## config.mk

```make
export PLATFORM = asap7
export DESIGN_NAME = menu_selector
export DESIGN_NICKNAME = d
export VERILOG_FILES = /design/src/rtl/menu_selector.sv
export SDC_FILE = /design/constraint.sdc
export NUM_CORES = 1
export LEC_CHECK = 0
export BUFFER_PORTS_ARGS = -buffer_cell BUFx2_ASAP7_75t_R
export CAP_MARGIN = 20
export CORE_MARGIN = 1
export CORE_UTILIZATION = 57
export CORNER = TC
export CTS_BUF_LIST = BUFx16f_ASAP7_75t_R
export CTS_CLUSTER_DIAMETER = 10
export DETAILED_ROUTE_END_ITERATION = 10
export HOLD_SLACK_MARGIN = 8.0
export PLACE_DENSITY = 0.82
export REMOVE_ABC_BUFFERS = 1
export SKIP_LAST_GASP = 1
export SYNTH_ARGS = -nofsm -noshare
export SYNTH_HDL_FRONTEND = slang
export SYNTH_SLANG_ARGS = --single-unit
```

## constraint.sdc

```tcl
# times in ps, capacitances in fF
create_clock -name clock -period 330 [get_ports clock]
set_input_delay 33 -clock clock [delete_from_list [all_inputs] [get_ports clock]]
set_output_delay 33 -clock clock [all_outputs]
set_load 10 [all_outputs]
```

## src/rtl/menu_selector.sv

```systemverilog
// Menu renderer/selector for the 96x64 RGB565 OLED: stacked item boxes, button-driven cursor, confirmed choice latch.
// Optional build macro MENU_WRAP_EN: cursor wraps at both ends instead of saturating.
module menu_selector #(
  parameter int          N_ITEMS  = 4,
  parameter int          CHOICE_W = 3,
  parameter int          ROW0     = 4,
  parameter int          ITEM_H   = 12,
  parameter int          X0       = 8,
  parameter int          X1       = 87,
  parameter logic [15:0] SEL_COL  = 16'h07E0,
  parameter logic [15:0] CONF_COL = 16'hF800,
  parameter logic [15:0] BOX_COL  = 16'hFFFF
) (
  input  logic                clock,
  input  logic                resetn,
  input  logic                showmenu,
  input  logic                btn_up,
  input  logic                btn_down,
  input  logic                btn_centre,
  input  logic [12:0]         pixel_index,
  output logic [15:0]         oled_data,
  output logic [CHOICE_W-1:0] cursor,
  output logic [CHOICE_W-1:0] choice,
  output logic                choice_valid
);

  typedef enum logic [1:0] {HIDDEN, BROWSE, CONFIRMED} state_t;

  localparam logic [CHOICE_W-1:0] LAST = CHOICE_W'(N_ITEMS - 1);

  state_t              r_state, w_state_nxt;
  logic                r_up_q, r_dn_q, r_ce_q;
  logic                w_up_ev, w_dn_ev, w_ce_ev;
  logic                w_session_start, w_browse_act, w_confirm, w_draw_sel, w_draw_conf;
  logic [CHOICE_W-1:0] w_cursor_nxt;

  // History resets high so a button held through reset does not fire.
  always_ff @(posedge clock or negedge resetn) begin
    if (!resetn) {r_up_q, r_dn_q, r_ce_q} <= 3'b111;
    else         {r_up_q, r_dn_q, r_ce_q} <= {btn_up, btn_down, btn_centre};
  end

  assign w_up_ev = btn_up     & ~r_up_q;
  assign w_dn_ev = btn_down   & ~r_dn_q;
  assign w_ce_ev = btn_centre & ~r_ce_q;

  always_ff @(posedge clock or negedge resetn) begin
    if (!resetn) r_state <= HIDDEN;
    else         r_state <= w_state_nxt;
  end

  always_comb begin
    w_state_nxt = r_state;
    case (r_state)
      HIDDEN:    if (showmenu) w_state_nxt = BROWSE;
      BROWSE:    if (!showmenu) w_state_nxt = HIDDEN;
                 else if (w_ce_ev) w_state_nxt = CONFIRMED;
      CONFIRMED: if (!showmenu) w_state_nxt = HIDDEN;
      default:   w_state_nxt = HIDDEN;
    endcase
  end

  always_comb begin
    w_session_start = (r_state == HIDDEN) && showmenu;
    w_browse_act    = (r_state == BROWSE) && showmenu;
    w_confirm       = w_browse_act && w_ce_ev;
    w_draw_sel      = (r_state != HIDDEN);
    w_draw_conf     = (r_state == CONFIRMED);
  end

  // Centre wins over movement; simultaneous up+down cancels.
  always_comb begin
    w_cursor_nxt = cursor;
    if (w_browse_act && !w_ce_ev) begin
      if (w_up_ev && !w_dn_ev) begin
`ifdef MENU_WRAP_EN
        w_cursor_nxt = (cursor == '0) ? LAST : cursor - 1'b1;
`else
        w_cursor_nxt = (cursor == '0) ? '0 : cursor - 1'b1;
`endif
      end else if (w_dn_ev && !w_up_ev) begin
`ifdef MENU_WRAP_EN
        w_cursor_nxt = (cursor == LAST) ? '0 : cursor + 1'b1;
`else
        w_cursor_nxt = (cursor == LAST) ? LAST : cursor + 1'b1;
`endif
      end
    end
  end

  always_ff @(posedge clock or negedge resetn) begin
    if (!resetn) begin
      cursor       <= '0;
      choice       <= '0;
      choice_valid <= 1'b0;
    end else begin
      cursor <= w_cursor_nxt;
      if (w_confirm) begin
        choice       <= cursor;
        choice_valid <= 1'b1;
      end else if (w_session_start) begin
        choice_valid <= 1'b0;
      end
    end
  end

  // Stage 1: index/96 == (index>>5)/3, done as restoring division by 3.
  logic [7:0] w_q, w_quo;
  logic [2:0] w_rem;
  logic [6:0] r_x;
  logic [7:0] r_y;
  logic       r_oob;

  assign w_q = pixel_index[12:5];

  always_comb begin
    w_rem = '0;
    w_quo = '0;
    for (int b = 7; b >= 0; b--) begin
      w_rem = {w_rem[1:0], w_q[b]};
      if (w_rem >= 3'd3) begin
        w_rem    = w_rem - 3'd3;
        w_quo[b] = 1'b1;
      end
    end
  end

  always_ff @(posedge clock or negedge resetn) begin
    if (!resetn) begin
      r_x   <= '0;
      r_y   <= '0;
      r_oob <= 1'b0;
    end else begin
      r_x   <= {w_rem[1:0], pixel_index[4:0]};
      r_y   <= w_quo;
      r_oob <= (pixel_index >= 13'd6144);
    end
  end

  // Stage 2: items never overlap, so at most one iteration hits.
  int          w_xi, w_yi;
  logic [15:0] w_col;

  assign w_xi = int'(r_x);
  assign w_yi = int'(r_y);

  always_comb begin
    w_col = '0;
    for (int i = 0; i < N_ITEMS; i++) begin
      if (w_yi >= ROW0 + i*ITEM_H && w_yi <= ROW0 + i*ITEM_H + ITEM_H - 2 &&
          w_xi >= X0 && w_xi <= X1) begin
        if (w_draw_conf && i == int'(choice))
          w_col = CONF_COL;
        else if (w_draw_sel && i == int'(cursor))
          w_col = SEL_COL;
        else if (w_yi == ROW0 + i*ITEM_H || w_yi == ROW0 + i*ITEM_H + ITEM_H - 2 ||
                 w_xi == X0 || w_xi == X1)
          w_col = BOX_COL;
      end
    end
    if (r_oob || r_state == HIDDEN) w_col = '0;
  end

  always_ff @(posedge clock or negedge resetn) begin
    if (!resetn) oled_data <= '0;
    else         oled_data <= w_col;
  end

endmodule
```

==> results of run 1 <==
metrics by stage:
step / area (um^2) / utilization / total power [W]
finish: 39.4 / 0.684 / 0.000491
global route: 39.4 / 0.684 / 0.000506
CTS: 39.4 / 0.684 / 0.000493
detailed placement: 37.0 / 0.642 / 0.000334
global placement: 37.0 / 0.642 / 0.000332
floorplan: 32.1 / - / 0.000289
how the worst max path moves through the flow:
| stage | from | to | cells after the start |
|---|---|---|---|
| 2_1_floorplan | oled_data[10]$_DFF_PN0_ | oled_data[10] | 1 |
| 3_3_place_gp | pixel_index[9] | r_x[5]$_DFF_PN0_ | 8 |
| 3_5_place_dp | pixel_index[9] | r_x[5]$_DFF_PN0_ | 8 |
| 4_1_cts | r_y[3]$_DFF_PN0_ | oled_data[4]$_DFF_PN0_ | 7 |
| 5_1_grt | r_y[3]$_DFF_PN0_ | oled_data[4]$_DFF_PN0_ | 7 |
| 6_report | r_y[3]$_DFF_PN0_ | oled_data[4]$_DFF_PN0_ | 7 |
worst register-to-register path: stages (launching register included):
cell and delay (ps):
DFFASRHQNx1 85, INVx1 23, AND4x1 37, OA211x2 29, OA21x2 31, AND2x2 25
AO221x1 21, AND4x1 31
flip-flops by register name, indices dropped and copies added (netlist names), 2 cells and up:
signal and cells:
choice 3, cursor 3, oled_data 3, r_state 2, r_x 7, r_y 6
kinds of logic (layout without fill, tap and decap cells):
| kind of cell | count (synthesis) | count (layout) |
|---|---|---|
| AO/OA/AOI/OAI | 70 | 70 |
| AND/OR/NAND/NOR | 97 | 97 |
| buffers and inverters | 60 | 92 |
| adder cells (fa/ha/maj) | 2 | 2 |
| flip-flops | 29 | 29 |
| other | 1 | 29 |
| XOR/XNOR | 4 | 4 |
repair_timing:
item,CTS,global route
hold buffers,8,0
endpoints found under the setup margin,0,0
endpoints found under the hold margin,8,0
final cells by class:
class	instances	area share
clock inverters	3	0.00555
repair buffers	52	0.0974
flip-flops and latches	29	0.279
tie cells	29	0.0322
clock buffers	5	0.0407
multi-input cells	173	0.464
well taps	56	0.0415
inverters	32	0.0396
cells in the mapped netlist (all sizes together):
master,instances
INV,32
DFFASRHQN,29
BUF,28
AO21,21
AND3,19
NAND2,18
AND4,15
AND2,14
OA21,13
AO221,10
OR3,10
NOR2,7
AO32,5
AOI21,4
OA211,4
OA22,4
OR2,4
OR4,4
XNOR2,4
AOI211,3
OR5,3
AND5,2
AO22,2
AOI221,2
MAJ,2
NOR3,1
OA33,1
OAI21,1
TIEHI,1
power groups by stage:
stage	clock network (W)	logic (W)	registers, W
floorplan	0	0.000150	0.000139
global placement	0	0.000194	0.000138
detailed placement	0	0.000195	0.000139
CTS	0.000159	0.000197	0.000138
global route	0.000161	0.000205	0.000140
finish	0.000156	0.000197	0.000137
routing by layer:
layer  share of wire  GRT usage  routed length (um)
M3              0.51      0.167                 293
M2              0.35      0.171                 204
M5             0.033     0.0284                  19
M4              0.11     0.0295                  62
M7                 0          0                   0
M6                 0          0                   0
==> summary.txt, run 1 <==
register area: 11.0 um^2
Yosys top cell area share: 0.329
DR WL/cell: 1.53 um
crit path launch type: flop
cell mode on critical path: AND4x1
Die H: 9.66 um
Crit path largest cell delay: 85 ps
combinational power share: 0.402
first-pass GRT wire length: 983 um
final RePlAce weighted congestion: 0.546
origin of the critical flop-to-flop path: r_y[3]$_DFF_PN0_
Final Hold Viols: 0
DR DRC count: 0
fillers: 319
Total Wirelength: 579 um
Mapped Cells: 263
post-synthesis cell type count: 37
leading cell types in the layout, fill and taps excluded: BUFx2, INVx1, DFFASRHQNx1, TIEHIx1, AO21x1
main combinational cell family by area after synthesis: simple AND/OR/NAND/NOR gates
setup ws final: 29.9 ps
RSZ-0062 raised after global routing: false
post-synthesis xor/xnor area fraction: 0.0192
Synth area leaders: DFFASRHQNx1, AO21x1, AND3x1
DR iter-0 viols: 61
slew margin rel.: 0.591
critical path fanouts, max: 8
post-synthesis compound-gate area fraction: 0.246
Mapped Avg Cell Area: 0.127 um^2
final worst path period need: 300 ps
Min-Delay Path Class: in -> reg
die area: 93.2 um^2
final setup fails: 0
vias: 2,605
WP buf/inv: 1
CTS sink cnt: 29
PortBufs: 41
part of the power in the clock network: 0.318
CTS Buf Count: 5
CP max-delay cell: DFFASRHQNx1
Core Box Area: 57.6 um^2
Worst VDD drop: 0.00395 V
multi-input logic area: 18.3 um^2
Leak: 29.6 nW
worst-path cell chain: INVx1, AND4x1, OA211x2, OA21x2, AND2x2, AO221x1, AND4x1
simple-gate share of the synthesized area: 0.274
Layout Area Growth over Synthesis: 17.8%
Post-CTS Setup Inserts: 0
setup TNS: 0 ps
worst-skew pair later-pin latency: 39 ps
GRT Residual Overflow: 0
yosys warns: 1
root buffer cell: BUFx16f
count of cells along the worst hold path: 2
Seq pwr share: 0.280
io pins: 42
fin crit share: 0.909
Die W: 9.66 um
post-synthesis sequential area ratio: 0.329
hold endpoint: r_x[3]$_DFF_PN0_
final max-slew violation count: 0
Max-Cap Viols: 0
vias in the first global route: 2,406
pwr dens: 12,500 mW/mm^2
Slew @ Worst Pin: 131 ps
placed insts: 363
#FFs+latches synth: 29
post-DP HPWL: 452 um
Antenna diodes: 0
Synth Cell Area: 33.4 um^2
Arrival @ worst endpoint: 320 ps
largest net degree at the start of global routing: 30
reg2reg path depth: 7
adder-cell share of the synthesized area: 0.00785
CTS tree: built
GRT Overall Usage: 0.0812
kind of critical path: reg -> reg
commonest non-fill, non-tap cell in the layout: BUFx2
nature of the critical path endpoint: flop
leading area contributor after synthesis: DFFASRHQNx1
Final Skew: 1.91 ps
Int Power: 0.000291 W
Detailed Routing Iterations Pass 1: 2
DP Worst Slack: 27.5 ps
WHS: 13.6 ps
Hold Crit Start: pixel_index[3]
Worst R2R End: oled_data[4]$_DFF_PN0_
Worst-path clk slew: 9 ps
non-filler cells, final: 379
Rows: 28
post-route ant nets: 0
Via density: 6.87
CP required: 350 ps
number of H-tree levels: 2
Nets: 341
post-CTS sizing: 0
switching share of power: 0.407
Initial Util: 0.581
outcome: complete, no violations
share of cells above drive strength 1: 0.344
Top delay family on crit path: simple AND/OR/NAND/NOR gates
Max Buffers Root-to-Sink: 2
Max Fclk: 3330 MHz
switching power: 0.000200 W
worst reg2reg setup slack: 30 ps
Note: power is estimated with default switching activity, not from simulation.
==> run 2, diff against run 1 <==
- CORE_UTILIZATION: 57 -> 59
- CTS_BUF_LIST: BUFx16f_ASAP7_75t_R -> BUFx8_ASAP7_75t_R
- PLACE_DENSITY: 0.82 -> 0.84
==> run 2 against run 1 <==
  * Clock power down 40%
  * Worst setup slack better by 0.32 ps
  * Highest routed layer unchanged
  * Utilization up 3.8 points
  * First-iteration DRC count up 20%
  * Clock-buffer cell count unchanged
  * Sequential power about the same
  * Global-route usage up 0.21 points
  * Final cell count up 1.8%
  * Flip-flop and latch count unchanged
  * Final area down 0.37%
  * Non-clock buffer count up 9
==> summary.txt, run 2 (synthesis results as in run 1) <==
outcome: complete, no violations
CTS Hold Bufs: 17
Post-CTS Setup Inserts: 0
Crit path depth: 7
GRT Residual Overflow: 0
critical path fanouts, max: 8
max reg flops: 7
Setup crit end: oled_data[4]$_DFF_PN0_
Die H: 9.53 um
Arrival @ worst endpoint: 328 ps
Via density: 6.96
origin of the critical flop-to-flop path: r_y[3]$_DFF_PN0_
Top delay family on crit path: simple AND/OR/NAND/NOR gates
Crit path largest cell delay: 87 ps
Worst VDD drop: 0.00296 V
post-route ant nets: 0
Biggest register: r_x
Worst R2R End: oled_data[4]$_DFF_PN0_
Slew @ Worst Pin: 131 ps
worst reg2reg setup slack: 30 ps
CTS tree: built
final worst path period need: 300 ps
Die W: 9.53 um
DP Area: 36.9 um^2
Total Wirelength: 593 um
final max-slew violation count: 0
RSZ-0062 raised after global routing: false
io pins: 42
die area: 90.7 um^2
GRT Overall Usage: 0.0833
largest net degree at the start of global routing: 30
share of cells above drive strength 1: 0.361
Worst-path clk slew: 15 ps
vias in the first global route: 2,402
register area: 11.0 um^2
pwr dens: 11,000 mW/mm^2
DR iter-0 viols: 73
Final Hold Viols: 0
kind of critical path: reg -> reg
vias: 2,685
final setup fails: 0
Nets: 350
nature of the critical path endpoint: flop
Max Buffers Root-to-Sink: 2
final RePlAce weighted congestion: 0.556
Leak: 28.8 nW
Initial Util: 0.615
cell mode on critical path: AND4x1
setup TNS: 0 ps
DR DRC count: 0
Layout Area Growth over Synthesis: 17.4%
CTS sink cnt: 29
Max-Cap Viols: 0
Max Fclk: 3340 MHz
commonest non-fill, non-tap cell in the layout: BUFx2
Antenna diodes: 0
worst-skew pair later-pin latency: 47 ps
worst-path cell chain: INVx1, AND4x1, OA211x2, OA21x2, AND2x2, AO221x1, AND4x1
crit path launch type: flop
reg2reg path depth: 7
post-CTS sizing: 0
slew margin rel.: 0.591
WHS: 18.9 ps
crit path launch: r_y[3]$_DFF_PN0_
Largest regs: r_x (7), r_y (6)
WP buf/inv: 1
post-DP HPWL: 458 um
fin area: 39.2 um^2
multi-input logic area: 18.3 um^2
Detailed Routing Iterations Pass 1: 4
CTS Buf Count: 5
Core Box Area: 54.3 um^2
DR WL/cell: 1.54 um
CP max-delay cell: DFFASRHQNx1
PortBufs: 41
root buffer cell: BUFx8
fillers: 304
number of H-tree levels: 2
first-pass GRT wire length: 997 um
Min-Delay Path Class: in -> async
CP required: 358 ps
leading cell types in the layout, fill and taps excluded: BUFx2, INVx1, DFFASRHQNx1, TIEHIx1, AO21x1
Final Skew: 3.15 ps
fin crit share: 0.908
Rows: 27
## run 2: per-layer routing
metal | part of all wire | up-vias | routed length [um] | global-route usage
M3 | 0.50 | 172 | 296 | 0.170
M5 | 0.037 | 0 | 22 | 0.0317
M6 | 0 | 0 | 0 | 0
M1 | - | 1039 | - | -
M2 | 0.36 | 1449 | 213 | 0.177
M4 | 0.10 | 25 | 61 | 0.0276
M7 | 0 | - | 0 | 0
## run 2: worst register-to-register path: stages (launching register included)
cell,delay (ps)
DFFASRHQNx1,87
INVx1,25
AND4x1,36
OA211x2,28
OA21x2,31
AND2x2,25
AO221x1,20
AND4x1,31
## run 2: metrics by stage
step           utilization  std cells  worst slack (ps)  total power (W)
2_1_floorplan            -        263              1.17         0.000289
3_3_place_gp         0.680        361              32.2         0.000332
3_5_place_dp         0.680        361              28.3         0.000334
4_1_cts              0.722        386              32.2         0.000431
5_1_grt              0.722        386              22.9         0.000444
6_report             0.722        386              30.2         0.000430
## run 2: layout make-up
| type | instances | share of cell area |
|---|---|---|
| Clock inverter | 3 | 0.00520 |
| Tap cell | 54 | 0.0401 |
| Sequential cell | 29 | 0.280 |
| Clock buffer | 5 | 0.0223 |
| Tie cell | 29 | 0.0323 |
| Multi-Input combinational cell | 173 | 0.466 |
| Timing Repair Buffer | 61 | 0.114 |
| Inverter | 32 | 0.0398 |
## run 2: worst min path at each step
stage | from | to | cells past startpoint
2_1_floorplan | resetn | r_ce_q$_DFF_PN1_ | 0
3_3_place_gp | pixel_index[0] | r_x[0]$_DFF_PN0_ | 1
3_5_place_dp | pixel_index[4] | r_x[4]$_DFF_PN0_ | 1
4_1_cts | pixel_index[10] | r_y[5]$_DFF_PN0_ | 2
5_1_grt | pixel_index[2] | r_x[2]$_DFF_PN0_ | 3
6_report | resetn | cursor[2]$_DFFE_PN0P_ | 2
## run 2: power by group
| group | internal (W) | switching [W] |
|---|---|---|
| clock | 0.0000543 | 0.0000398 |
| sequential | 0.000110 | 0.0000272 |
| combinational | 0.0000743 | 0.000125 |
| total | 0.000238 | 0.000192 |
==> run 3, diff against run 2 <==
- CORE_UTILIZATION: 59 -> 52
- PLACE_DENSITY: 0.84 -> 0.78
- clock period: 330 -> 271 ps (I/O delays scaled with it)
==> run 3 against run 2 <==
  * The flow now finishes with violations (negative setup slack)
  * Wire length up 3.5%
  * Worst setup slack got worse by 47 ps
  * Non-clock buffer count rose by 27
  * Final area grew 7.1%
  * Largest cell class unchanged
  * First-iteration DRC count fell by 62%
  * Combinational power is 39% higher
  * Fmax is 4.1% higher
  * Critical path type unchanged
  * Worst hold slack lost 7.4 ps
==> summary.txt, run 3 (synthesis results as in run 1) <==
fin crit share: 1.06
Worst-path clk slew: 14 ps
commonest non-fill, non-tap cell in the layout: BUFx2
DR DRC count: 0
GRT Overall Usage: 0.0770
final setup fails: 3
max reg flops: 7
GRT Residual Overflow: 0
Biggest register: r_x
PortBufs: 41
critical path fanouts, max: 6
RSZ-0062 raised after global routing: true
fin area: 42.0 um^2
Nets: 377
share of cells above drive strength 1: 0.412
post-route ant nets: 0
outcome: complete, but fails checks
setup TNS: -45.7 ps
Rows: 29
worst-path cell chain: INVx1, AND4x1, OA211x2, OA21x2, AND2x4, AO221x1, AND4x1
DR WL/cell: 1.47 um
die area: 100 um^2
placed insts: 390
Slew @ Worst Pin: 76.1 ps
CTS tree: built
largest net degree at the start of global routing: 19
Antenna diodes: 0
Final Hold Viols: 0
total power: 0.000560 W
cell mode on critical path: AND4x1
Min-Delay Path Class: in -> reg
Detailed Routing Iterations Pass 1: 4
CTS Buf Count: 5
Worst VDD drop: 0.00365 V
root buffer cell: BUFx8
DP Area: 39.2 um^2
vias: 2,696
final worst path period need: 288 ps
worst-skew pair later-pin latency: 46 ps
final RePlAce weighted congestion: 0.578
WHS: 11.5 ps
Top delay family on crit path: simple AND/OR/NAND/NOR gates
Crit path largest cell delay: 79 ps
CP required: 300 ps
Total Wirelength: 614 um
first-pass GRT wire length: 1030 um
violated checks: negative setup slack
CTS sink cnt: 29
non-filler cells, final: 417
Leak: 32.5 nW
Max Fclk: 3470 MHz
Max Buffers Root-to-Sink: 2
DR iter-0 viols: 28
Layout Area Growth over Synthesis: 25.7%
Via density: 6.47
pwr dens: 13,300 mW/mm^2
WP buf/inv: 1
post-DP HPWL: 494 um
Max-Cap Viols: 0
io pins: 42
Core Box Area: 62.2 um^2
crit path launch type: flop
kind of critical path: reg -> reg
final max-slew violation count: 0
Die H: 10.0 um
slew margin rel.: 0.762
Arrival @ worst endpoint: 316 ps
vias in the first global route: 2,518
nature of the critical path endpoint: flop
number of H-tree levels: 2
CP max-delay cell: DFFASRHQNx1
Largest regs: r_x (7), r_y (6)
Initial Util: 0.538
leading cell types in the layout, fill and taps excluded: BUFx2, INVx1, DFFASRHQNx1, TIEHIx1, BUFx3
setup ws final: -16.8 ps
Final Skew: 1.54 ps
Die W: 10.0 um
==> run 3: path summary, 6_finish.rpt <==
check	end	slack [ps]	start	depth (start not counted)
setup / recovery	oled_data[4]$_DFF_PN0_	-17	r_y[3]$_DFF_PN0_	7
min in group asynchronous	choice_valid$_DFFE_PN0P_	13	resetn	3
hold / removal	r_oob$_DFF_PN0_	12	pixel_index[12]	2
hold reg to reg	choice_valid$_DFFE_PN0P_	57	choice_valid$_DFFE_PN0P_	1
setup reg to reg	oled_data[4]$_DFF_PN0_	-17	r_y[3]$_DFF_PN0_	7
max in group asynchronous	r_up_q$_DFF_PN1_	217	resetn	3
==> run 3: metal layers <==
| metal | wire, um | global-route usage | up-vias |
|---|---|---|---|
| M3 | 340 | 0.178 | 148 |
| M2 | 210 | 0.151 | 1439 |
| M7 | 0 | 0 | - |
| M4 | 48 | 0.0167 | 16 |
| M1 | - | - | 1093 |
| M6 | 0 | 0 | 0 |
| M5 | 15 | 0.0251 | 0 |
==> run 3: timing repair <==
item,4_1_cts,5_1_grt
setup endpoints to repair,3,3
hold endpoints to repair,19,0
pin swaps,4,6
setup buffers,0,1
hold buffers,18,0
resized for setup,0,2
==> run 3: area by class of cell <==
type                            instances  area (um^2)
Fill cell                             338         20.1
Clock buffer                            6         1.05
Tap cell                               58         1.69
Tie cell                               29         1.27
Clock inverter                          2        0.160
Sequential cell                        29         11.0
Inverter                               32         1.56
Timing Repair Buffer                   88         6.90
Multi-Input combinational cell        173         18.4
==> run 3: per-stage QoR <==
step | setup WS, ps | util
CTS | -15.3 | 0.672
detailed placement | -16.1 | 0.631
floorplan | -51.9 | -
global route | -21.6 | 0.676
finish | -16.8 | 0.676
global placement | -9.61 | 0.631
==> run 3: where the power goes <==
part | switching (W) | internal [W]
clock network | 0.0000483 | 0.0000780
registers | 0.0000244 | 0.000134
logic | 0.000167 | 0.000109
total | 0.000240 | 0.000320
